### src/rtl/fetch_pkg.sv
// fetch_pkg -- shared constants and types for the instruction fetch unit.
//   XLEN        : address/data width
//   PC_STEP     : byte distance between consecutive fetch addresses
//   FETCH_DEPTH : credit limit on requests in flight plus buffered words
//   fetch_state_e : fetch FSM states
//   fetch_entry_t : {pc, instruction} pair held in the output buffer
package fetch_pkg;

   localparam int XLEN        = 32;
   localparam int PC_STEP     = 4;
   localparam int FETCH_DEPTH = 2;
   localparam int CNT_W       = $clog2(FETCH_DEPTH + 1);
   localparam int PTR_W       = $clog2(FETCH_DEPTH);

   typedef enum logic [1:0] {
      BOOT,
      FETCH,
      STALL
   } fetch_state_e;

   typedef struct packed {
      logic [XLEN-1:0] pc;
      logic [XLEN-1:0] data;
   } fetch_entry_t;

   // Clear the sub-word offset bits of a byte address.
   function automatic logic [XLEN-1:0] align_pc(input logic [XLEN-1:0] pc);
      return pc & ~XLEN'(PC_STEP - 1);
   endfunction

endpackage

### src/rtl/fetch_fifo.sv
// fetch_fifo -- small in-order output buffer of fetched {pc, instruction} pairs.
//   clk, reset (async, active low)
//   flush     : drop all entries (wins over push/pop)
//   push      : write push_data at the tail
//   pop       : retire the head entry
//   not_empty : head is valid
//   head      : oldest entry (all-zero after reset)
//   count     : number of entries held
module fetch_fifo
   import fetch_pkg::*;
(
   input  logic             clk,
   input  logic             reset,
   input  logic             flush,
   input  logic             push,
   input  fetch_entry_t     push_data,
   input  logic             pop,
   output logic             not_empty,
   output fetch_entry_t     head,
   output logic [CNT_W-1:0] count
);

   fetch_entry_t     mem [FETCH_DEPTH];
   logic [PTR_W-1:0] wr_ptr;
   logic [PTR_W-1:0] rd_ptr;
   logic             do_push;
   logic             do_pop;

   assign do_pop  = pop && (count != '0);
   // A full buffer still accepts a push when the head leaves in the same cycle.
   assign do_push = push && ((count != CNT_W'(FETCH_DEPTH)) || do_pop);

   always_ff @(posedge clk or negedge reset) begin
      if (!reset) begin
         for (int i = 0; i < FETCH_DEPTH; i++) mem[i] <= '0;
         wr_ptr <= '0;
         rd_ptr <= '0;
         count  <= '0;
      end else if (flush) begin
         wr_ptr <= '0;
         rd_ptr <= '0;
         count  <= '0;
      end else begin
         if (do_push) begin
            mem[wr_ptr] <= push_data;
            wr_ptr      <= wr_ptr + PTR_W'(1);
         end
         if (do_pop) rd_ptr <= rd_ptr + PTR_W'(1);
         if (do_push && !do_pop)      count <= count + CNT_W'(1);
         else if (!do_push && do_pop) count <= count - CNT_W'(1);
      end
   end

   assign head      = mem[rd_ptr];
   assign not_empty = (count != '0);

endmodule

### src/rtl/fetch_unit.sv
// fetch_unit -- sequential instruction fetch with credit flow control and
// redirect handling.
//   clk, reset (async, active low)
//   imem_req_valid/addr/ready : fetch request channel (word-aligned address)
//   imem_rsp_valid/data       : in-order responses, one per accepted request
//   redirect_valid/pc         : single-cycle branch/jump redirect
//   inst_valid/data/pc/ready  : instruction stream to decode
// Credits cover requests in flight plus buffered words, so a response always
// finds room in the output buffer. After a redirect, responses to requests
// issued before it are counted off and dropped.
module fetch_unit
   import fetch_pkg::*;
#(
   parameter logic [XLEN-1:0] RESET_PC = 32'h0000_0000
) (
   input  logic            clk,
   input  logic            reset,
   output logic            imem_req_valid,
   output logic [XLEN-1:0] imem_req_addr,
   input  logic            imem_req_ready,
   input  logic            imem_rsp_valid,
   input  logic [XLEN-1:0] imem_rsp_data,
   input  logic            redirect_valid,
   input  logic [XLEN-1:0] redirect_pc,
   output logic            inst_valid,
   output logic [XLEN-1:0] inst_data,
   output logic [XLEN-1:0] inst_pc,
   input  logic            inst_ready
);

   localparam logic [CNT_W:0] DEPTH_LIM = (CNT_W + 1)'(FETCH_DEPTH);

   fetch_state_e     state;
   logic [XLEN-1:0]  fetch_pc;
   logic [XLEN-1:0]  tag_q [FETCH_DEPTH];
   logic [PTR_W-1:0] tag_wr;
   logic [PTR_W-1:0] tag_rd;
   logic [CNT_W-1:0] in_flight;
   logic [CNT_W-1:0] in_flight_n;
   logic [CNT_W-1:0] discard;
   logic [CNT_W-1:0] discard_n;
   logic [CNT_W-1:0] buf_count;
   logic [CNT_W-1:0] buf_count_n;
   logic             buf_not_empty;
   fetch_entry_t     buf_head;
   fetch_entry_t     buf_push_data;
   logic             req_fire;
   logic             rsp_fire;
   logic             rsp_keep;
   logic             pop;
   logic             full_n;

   // The FSM state already encodes "credits available"; redirect only masks.
   assign imem_req_valid = (state == FETCH) && !redirect_valid;
   assign imem_req_addr  = fetch_pc;
   assign req_fire       = imem_req_valid && imem_req_ready;

   // A response with nothing outstanding is ignored rather than underflowing.
   assign rsp_fire = imem_rsp_valid && (in_flight != '0);
   assign rsp_keep = rsp_fire && !redirect_valid && (discard == '0);

   assign inst_valid = buf_not_empty && !redirect_valid;
   assign pop        = inst_valid && inst_ready;
   assign inst_data  = buf_head.data;
   assign inst_pc    = buf_head.pc;

   assign buf_push_data = '{pc: tag_q[tag_rd], data: imem_rsp_data};

   fetch_fifo u_fifo (
      .clk       (clk),
      .reset     (reset),
      .flush     (redirect_valid),
      .push      (rsp_keep),
      .push_data (buf_push_data),
      .pop       (pop),
      .not_empty (buf_not_empty),
      .head      (buf_head),
      .count     (buf_count)
   );

   // Next-cycle occupancy, used to pick FETCH/STALL one cycle ahead so the
   // request valid comes straight from a register.
   always_comb begin
      in_flight_n = in_flight;
      if (req_fire && !rsp_fire)      in_flight_n = in_flight + CNT_W'(1);
      else if (!req_fire && rsp_fire) in_flight_n = in_flight - CNT_W'(1);

      buf_count_n = buf_count;
      if (redirect_valid)             buf_count_n = '0;
      else if (rsp_keep && !pop)      buf_count_n = buf_count + CNT_W'(1);
      else if (!rsp_keep && pop)      buf_count_n = buf_count - CNT_W'(1);

      // Everything still outstanding after a redirect belongs to the old path.
      discard_n = discard;
      if (redirect_valid)                     discard_n = in_flight_n;
      else if (rsp_fire && (discard != '0))   discard_n = discard - CNT_W'(1);

      full_n = ({1'b0, in_flight_n} + {1'b0, buf_count_n}) >= DEPTH_LIM;
   end

   always_ff @(posedge clk or negedge reset) begin
      if (!reset) begin
         state <= BOOT;
      end else begin
         case (state)
            BOOT:    state <= FETCH;
            default: state <= full_n ? STALL : FETCH;
         endcase
      end
   end

   always_ff @(posedge clk or negedge reset) begin
      if (!reset) begin
         fetch_pc  <= RESET_PC;
         for (int i = 0; i < FETCH_DEPTH; i++) tag_q[i] <= '0;
         tag_wr    <= '0;
         tag_rd    <= '0;
         in_flight <= '0;
         discard   <= '0;
      end else begin
         in_flight <= in_flight_n;
         discard   <= discard_n;
         if (req_fire) begin
            tag_q[tag_wr] <= fetch_pc;
            tag_wr        <= tag_wr + PTR_W'(1);
         end
         // Tags of dropped responses retire too, keeping the queue aligned.
         if (rsp_fire) tag_rd <= tag_rd + PTR_W'(1);
         if (redirect_valid) fetch_pc <= align_pc(redirect_pc);
         else if (req_fire)  fetch_pc <= fetch_pc + XLEN'(PC_STEP);
      end
   end

endmodule

### config.mk
export PLATFORM = ihp-sg13g2
export DESIGN_NAME = fetch_unit
export DESIGN_NICKNAME = d
export VERILOG_FILES = /design/src/rtl/fetch_pkg.sv /design/src/rtl/fetch_fifo.sv /design/src/rtl/fetch_unit.sv
export SDC_FILE = /design/constraint.sdc
export NUM_CORES = 1
export LEC_CHECK = 0
export BUFFER_PORTS_ARGS = -buffer_cell sg13g2_buf_2
export CAP_MARGIN = 40
export CORE_MARGIN = 20
export CORE_UTILIZATION = 45
export CTS_BUF_LIST = sg13g2_buf_8
export DETAILED_ROUTE_END_ITERATION = 7
export PLACE_DENSITY = 0.67
export SYNTH_ARGS = -nofsm -noshare
export SYNTH_HDL_FRONTEND = slang
export SYNTH_SLANG_ARGS = --single-unit
### constraint.sdc
create_clock -name clk -period 4.37 [get_ports clk]
set_clock_uncertainty 0.2 [all_clocks]
set_input_delay 0.437 -clock clk [delete_from_list [all_inputs] [get_ports clk]]
set_output_delay 0.437 -clock clk [all_outputs]
set_load 0.03 [all_outputs]
==> metrics.yaml, run 1 <==
routing:
  drc: 0
  vias: 6112
  wl_metal2_um: 16600
  wirelength_um: 32100
  dr_wl_metal3_um: 15500
  wl_metal4_um: 18
  drt_pass1_iterations: 4
  wl_per_cell_um: 31.8
  postRouteAntennaNets: 0
  vias_per_cell: 6.05
  drt-initial-drc-count: 213
logic_synthesis:
  synth_cells: 774
  synthesis.area_um2: 18900
  ys_top_cells_by_count: "mux2_1 (275), dfrbpq_1 (226), nand2_1 (44), o21ai_1 (38), buf_1 (32)"
  ys_top_cells_by_area: "dfrbpq_1 (59%), mux2_1 (26%), o21ai_1 (1.8%)"
  syn_avg_cell_area_um2: 24.4
  yosysMostFrequentCell: "mux2_1"
  synthDominantCellAreaShare: 0.585
  synth_top_cell_by_area: "dfrbpq_1"
  ys.flop_type: "dfrbpq_1"
  ys_seq_area_frac: 0.585
  yosysWarnings: 1
  ys_types: 33
  synth_seq_cells: 226
sta:
  post-route-period-util: 0.534
  finalSetupViolCount: 0
  min_period_ns: 2.34
  max-slew-margin-rel: 0.796
  fmax_ghz: 0.428
  maxSlewViolCount: 0
  drv_fanout: 0
  tns_ns: 0
  finalHoldViolations: 0
  worst_slew_pin_slew_ns: 0.512
  rsz0062_at_grt: "false"
hold_path:
  min_path_type: "flop to flop"
grt:
  grt_pass1_vias: 6928
  grt_start_max_net_pins: 9
  antenna_found_initial: 0
  grt_pass1_wl_um: 49200
  grt.overflow.total: 0
  track_usage: 0.0705
floorplanning:
  start_util: 0.462
  die-height_um: 245
  die-area_um2: 60000
  taps: 0
  fp.coreArea_um2: 41000
  num_io_pins: 168
  rows: 53
  die_w_um: 245
worst_setup_path:
  crit_arrival_ns: 2.29
  end_kind: "flop"
  cp.required_ns: 4.33
  critPathKind: "flop to flop"
  crit_fanout: 8
  crit_chain: "o21ai_1 > nor3_2 > nand2b_2 > nor3_1 > buf_1 > buf_1 > mux2_1"
  cp_slowest_stage_delay_ns: 0.42
  cpMaxStageDelayCell: "nor3_1"
  cpMostUsedCell: "buf_1"
  crit_path_start_kind: "flop"
place:
  dpl.cell_count: 967
  port_buffers: 161
  hpwl_um: 25200
  place_congestion: 0.571
clocking:
  worstSkewPairLatency_ns: 0.28
  post_cts_resized: 0
  cts_sinks: 226
  cts.clk_slew.worst_paths_ns: 0.03
  clockRootBuffer: "buf_8"
  hold_buffers: 0
  cts_tree: "done"
  cts_buffer_depth: 3
  post-cts-setup-buffers: 0
  cts_made_buffers: 38
  cts_htree_levels: 3
outcome:
  outcome: "finished clean"
power_and_ir_drop:
  ir_drop_uv: 5190
  power.static_leakage_nw: 1370
  power_w: 0.00705
  p_per_area_nw_per_um2: 331
layout:
  area.growth.synth_to_final_pct: 12.6
  finalNonFillerCells: 1010
  nFillCells: 2177
  nets: 1077
  diodes: 0
  drive_above_1_share: 0.210
job:
  cap_viol_max_count: 0
## routing by layer
layer	vias up	share of wire	track usage
Metal5	-	0	0
Metal3	6	0.48	0.121
Metal1	3357	-	-
Metal4	0	0.00056	0
Metal2	2749	0.52	0.165
## registers in the layout, indices dropped and copies added, names as in the netlist
register	count
u_fifo.rd_ptr	1
tag_wr	1
u_fifo.wr_ptr	1
u_fifo.count	2
u_fifo.mem	124
tag_rd	1
tag_q	60
in_flight	2
state	2
discard	2
imem_req_addr	30
## cells in the final DEF (no fill, tap or decap), types with 2 or more instances in the layout
cell and count:
dfrbpq_1 226, a21o_1 2, buf_8 41, nor4_1 4, nand2_1 44, tielo 4, nor2_1 13, nand2b_1 7
o21ai_1 38, and4_1 5, a21oi_1 4, mux2_1 275, buf_2 163, nor3_1 8, nand3_1 13, xnor2_1 15
and3_1 2, inv_1 8, buf_1 89, mux2_2 2, nor2b_1 6, nor3_2 3, nand4_1 4, xor2_1 19
and2_1 7, nand3b_1 2
## where the power goes
group / internal, W / switching, W / total, W
clock network: 0.000694 / 0.000504 / 0.00120
registers: 0.00389 / 0.000280 / 0.00417
logic: 0.000896 / 0.000781 / 0.00168
## layout make-up
class,count,area [um^2],area share
Inverter,7,38.1,0.00179
Multi-Input combinational cell,478,7050,0.331
Tie cell,4,29.0,0.00136
Timing Repair Buffer,252,2120,0.0998
Clock buffer,41,967,0.0454
Clock inverter,2,16.3,0.000767
Sequential cell,226,11100,0.520
## worst paths after layout
kind | start | to | slack, ns | cells after the start
max in group asynchronous | reset | u_fifo.mem[86] | 2.62 | 6
min reg2reg | tag_q[16] | tag_q[16] | 0.09 | 2
max | in_flight[0] | u_fifo.mem[57] | 2.03 | 7
min | tag_q[16] | tag_q[16] | 0.09 | 2
min in group asynchronous | reset | imem_req_addr[22] | 0.16 | 1
max reg2reg | in_flight[0] | u_fifo.mem[57] | 2.03 | 7
## metrics by stage
stage	cell area (um^2)	worst slack, ns	util	hold WS (ns)
3_3_place_gp	20300	1.76	0.496	0.0740
6_report	21300	2.03	0.520	0.0924
5_1_grt	21300	1.81	0.520	0.0880
3_5_place_dp	20300	1.75	0.496	0.0809
2_1_floorplan	18900	2.63	-	0.0626
4_1_cts	21300	1.97	0.520	0.0896
## critical path: cells and delay by family, from the launching register on
kind | cells | cell delay, ns
AOI/OAI and AO/OA | 1 | 0.22
DFF | 1 | 0.26
and+or+nand+nor | 3 | 0.73
buffers and inverters | 2 | 0.58
muxes | 1 | 0.22
## kinds of logic (layout without fill, tap and decap cells)
family                 Yosys count  after routing  share of synthesized area
AND/OR/NAND/NOR                121            121                     0.0577
XOR/XNOR                        34             34                     0.0261
AO/OA/AOI/OAI                   46             46                     0.0228
flip-flops                     226            226                      0.585
other                            1              4                   0.000384
multiplexers                   277            277                      0.266
buffers and inverters           69            302                     0.0416
No activity file was read; power rests on OpenSTA's default activity.
==> inputs of run 2 (changes only) <==
Settings changed: PLACE_DENSITY 0.67 to 0.7.
Clock period 4.37 ns to 1.9 ns, I/O delays scaled along.
==> metrics.yaml, run 2 (synthesized netlist as in run 1, its figures left out) <==
worst_setup_path:
  cpMostUsedCell: "buf_2"
  crit_path_start_kind: "primary input"
  crit_arrival_ns: 1.79
  cp_slowest_stage_delay_ns: 0.34
  end_kind: "flop"
  critPathKind: "primary input to flop"
  cp.required_ns: 1.85
  cpMaxStageDelayCell: "dlygate4sd3_1"
  crit_chain: "dlygate4sd3_1 > buf_2 > o21ai_1 > nor3_2 > nand2b_2 > nor3_1 > buf_2 > buf_2 > buf_2 > mux2_1"
  critPathBufInv: 5
  crit_fanout: 8
  crit_family: "buffers and inverters"
clocking:
  cts_buffer_depth: 3
  worstSkewPairLatency_ns: 0.28
  post_cts_resized: 0
  cts_tree: "done"
  clockRootBuffer: "buf_8"
  cts_made_buffers: 38
  cts.clk_slew.worst_paths_ns: 0.03
  cts_sinks: 226
  cts_htree_levels: 3
floorplanning:
  die-height_um: 245
  rows: 53
  die-area_um2: 60000
  num_io_pins: 168
  taps: 0
  die_w_um: 245
  start_util: 0.462
  fp.coreArea_um2: 41000
layout:
  regMostFlops: "u_fifo.mem"
  nFillCells: 2103
  largest_reg_flops: 124
  multi_input_area_um2: 7050
  drive_above_1_share: 0.218
  fin_util: 0.556
  diodes: 0
  mostFrequentLayoutCell: "mux2_1"
  area.growth.synth_to_final_pct: 20.3
  ff_latch_area_um2: 11100
  nets: 1171
  layout_common_cells: "mux2_1 (275), dfrbpq_1 (226), buf_2 (180), buf_1 (88), dlygate4sd3_1 (66)"
sta:
  min_period_ns: 1.84
  finalHoldViolations: 0
  post-route-period-util: 0.967
  finalSetupViolCount: 0
  tns_ns: 0
  worst_slew_pin_slew_ns: 0.309
  fmax_ghz: 0.544
  rsz0062_at_grt: "false"
  maxSlewViolCount: 0
  drv_fanout: 0
  max-slew-margin-rel: 0.877
grt:
  antenna_found_initial: 0
  grt_pass1_vias: 7362
  track_usage: 0.0752
  grt.overflow.total: 0
  grt_start_max_net_pins: 9
  grt_pass1_wl_um: 52700
routing:
  highest_layer: "Metal5"
  wl_metal4_um: 776
  wl_per_cell_um: 30.9
  wirelength_um: 34100
  vias: 6578
  dr_wl_metal3_um: 15700
  wl_metal2_um: 17700
  drc: 0
  postRouteAntennaNets: 0
  drt-initial-drc-count: 286
  vias_per_cell: 5.95
  drt_pass1_iterations: 4
power_and_ir_drop:
  power.static_leakage_nw: 1310
  power_w: 0.0164
  p_per_area_nw_per_um2: 720
  ir_drop_uv: 11100
outcome:
  outcome: "finished clean"
place:
  place_congestion: 0.548
  port_buffers: 161
  hpwl_um: 25700
job:
  cap_viol_max_count: 0
hold_path:
  min_path_type: "flop to flop"
run 2: routing by layer:
metal,track usage,up-vias
Metal1,-,3561
Metal2,0.183,2907
Metal3,0.123,108
Metal4,0.000577,2
Metal5,0,-
run 2: worst paths after layout:
path / start / endpoint / cells past startpoint / slack [ns]
setup / recovery: imem_rsp_valid / u_fifo.mem[65] / 10 / 0.06
hold / removal: tag_q[15] / tag_q[15] / 2 / 0.09
setup reg to reg: in_flight[0] / u_fifo.mem[65] / 8 / 0.15
hold reg to reg: tag_q[15] / tag_q[15] / 2 / 0.09
max in group asynchronous: reset / u_fifo.mem[59] / 4 / 0.94
min in group asynchronous: reset / imem_req_addr[11] / 2 / 0.10
run 2: repair_timing:
| action | 4_1_cts | 5_1_grt |
|---|---|---|
| endpoints found under the hold margin | 96 | 0 |
| hold buffers | 66 | 0 |
| setup buffers | 0 | 0 |
run 2: area by class of cell:
cell class,count,share of cell area
inverters,7,0.00167
clock inverters,3,0.000957
repair buffers,346,0.158
multi-input cells,478,0.310
flip-flops and latches,226,0.486
clock buffers,41,0.0425
tie cells,4,0.00128
run 2: metrics by stage:
stage	area, um^2	setup WS [ns]	std cells	hold WS, ns
after floorplan	18900	0.254	777	0.0626
after global placement	20700	0.167	995	0.0710
after detailed placement	20700	0.148	995	0.0797
after CTS	22800	0.0891	1105	0.0889
after global routing	22800	0.0133	1105	0.0932
final	22800	0.0625	1105	0.0878
run 2: power breakdown:
part,switching (W),internal (W)
combinational,0.00183,0.00219
sequential,0.000648,0.00895
clock,0.00117,0.00160
total,0.00365,0.0127
run 2: worst min-delay path: stages (launching register included):
cell	delay, ns
dfrbpq_1	0.17
nand2_1	0.04
o21ai_1	0.04
==> inputs of run 3 (changes only) <==
Settings changed: REMOVE_ABC_BUFFERS set to 1.
==> metrics.yaml, run 3 (synthesized netlist as in run 1, its figures left out) <==
layout:
  layout_common_cells: "mux2_1 (275), dfrbpq_1 (226), buf_2 (183), buf_1 (87), dlygate4sd3_1 (65)"
  regMostFlops: "u_fifo.mem"
  mostFrequentLayoutCell: "mux2_1"
  largest_reg_flops: 124
  area.growth.synth_to_final_pct: 19.7
  nets: 1167
  finalNonFillerCells: 1099
  drive_above_1_share: 0.217
  fin_util: 0.553
  diodes: 0
worst_setup_path:
  end_kind: "flop"
  r2r_setup_slack_ns: 0.16
  crit_chain: "dlygate4sd3_1 > buf_2 > nor2b_1 > nand2_1 > nor2_1 > buf_2 > buf_2 > mux2_2"
  crit_arrival_ns: 1.73
  cp.required_ns: 1.85
  r2r_start: "imem_req_addr[5]"
  cpMaxStageDelayCell: "dlygate4sd3_1"
  rr_worst_depth: 7
  crit_path_start_kind: "primary input"
  crit_fanout: 8
  r2r-end: "imem_req_addr[28]"
  cp_slowest_stage_delay_ns: 0.36
  critPathKind: "primary input to flop"
  cpMostUsedCell: "buf_2"
routing:
  wirelength_um: 34900
  vias: 6538
  wl_metal2_um: 17800
  drt_pass1_iterations: 4
  drt-initial-drc-count: 235
  wl_per_cell_um: 31.7
  dr_wl_metal3_um: 16900
  vias_per_cell: 5.95
  drc: 0
  wl_metal4_um: 200
  postRouteAntennaNets: 0
floorplanning:
  taps: 0
  start_util: 0.462
  die-height_um: 245
  rows: 53
  die-area_um2: 60000
  die_w_um: 245
  fp.coreArea_um2: 41000
  num_io_pins: 168
power_and_ir_drop:
  switching_share: 0.224
  power.switching_w: 0.00368
  internal-power_w: 0.0127
  ir_drop_uv: 5080
  pwr-share-comb: 0.243
  p_seq_frac: 0.587
  p_clk_frac: 0.171
  power_w: 0.0164
  p_per_area_nw_per_um2: 724
  power.static_leakage_nw: 1320
clocking:
  cts.clk_slew.worst_paths_ns: 0.03
  cts_buffer_depth: 3
  cts_made_buffers: 38
  cts_sinks: 226
  cts_tree: "done"
  clockRootBuffer: "buf_8"
  cts_htree_levels: 3
  worstSkewPairLatency_ns: 0.28
job:
  cap_viol_max_count: 0
sta:
  max-slew-margin-rel: 0.886
  worst_slew_pin_slew_ns: 0.285
  finalHoldViolations: 0
  finalSetupViolCount: 0
  tns_ns: 0
  post-route-period-util: 0.934
  rsz0062_at_grt: "false"
  drv_fanout: 0
  setup_slack_ns: 0.125
  min_period_ns: 1.78
  fmax_ghz: 0.563
  maxSlewViolCount: 0
place:
  place_ws_ns: 0.149
  hpwl_um: 26000
  dpl.cell_count: 992
  place_congestion: 0.566
  port_buffers: 161
grt:
  grt_pass1_wl_um: 53700
  grt_pass1_vias: 7393
  grt.overflow.total: 0
  grt_start_max_net_pins: 9
  track_usage: 0.0768
  antenna_found_initial: 0
outcome:
  outcome: "finished clean"
hold_path:
  hold_depth: 4
  min_from: "imem_rsp_valid"
  hold_end: "discard[1]"
  min_path_type: "primary input to flop"
run 3: cell count changes in the layout (fill, tap and decap cells not counted), sizes merged:
cell	change
buf	-3
dlygate4sd3	-1
inv	-2
run 3: power by group through the flow:
| stage | clock network [W] | logic (W) | registers [W] |
|---|---|---|---|
| 2_1_floorplan | 0 | 0.00283 | 0.00957 |
| 3_3_place_gp | 0 | 0.00386 | 0.00965 |
| 3_5_place_dp | 0 | 0.00392 | 0.00969 |
| 4_1_cts | 0.00284 | 0.00402 | 0.00963 |
| 5_1_grt | 0.00303 | 0.00430 | 0.00977 |
| 6_report | 0.00280 | 0.00398 | 0.00962 |
run 3: how the worst max path moves through the flow:
| stage | start | to | cells after the start |
|---|---|---|---|
| after detailed placement | imem_rsp_valid | u_fifo.mem[78] | 8 |
| final | redirect_valid | tag_q[37] | 8 |
| after CTS | redirect_valid | tag_q[37] | 8 |
| after floorplan | in_flight[0] | u_fifo.mem[0] | 5 |
| after global routing | in_flight[0] | u_fifo.mem[30] | 7 |
| after global placement | imem_rsp_valid | u_fifo.mem[27] | 8 |
run 3: routing by layer:
metal,GRT usage,part of all wire,vias up
Metal1,-,-,3548
Metal2,0.177,0.51,2944
Metal3,0.135,0.48,46
Metal4,0,0.0057,0
Metal5,0,0,-
run 3: area by class of cell:
cell class / instances / area (um^2)
Inverter: 7 / 38.1
Tie cell: 4 / 29.0
Clock inverter: 1 / 18.1
Timing Repair Buffer: 342 / 3470
Fill cell: 2057 / 18300
Clock buffer: 41 / 967
Multi-Input combinational cell: 478 / 7050
Sequential cell: 226 / 11100
run 3: timing repair:
| item | 4_1_cts | 5_1_grt |
|---|---|---|
| hold buffers | 65 | 0 |
| hold endpoints to repair | 98 | 0 |
| resized for setup | 0 | 0 |
| setup buffers | 0 | 0 |
run 3: per-stage QoR:
step,cell area [um^2],hold slack [ns]
after floorplan,18200,0.0459
after global placement,20600,0.0753
after detailed placement,20600,0.0855
after CTS,22600,0.00684
after global routing,22600,0.0428
final,22600,0.0355
run 3: critical path, delay by kind of cell:
family	cells	cell delay (ns)
buffers and inverters	4	0.88
muxes	1	0.21
and+or+nand+nor	3	0.44
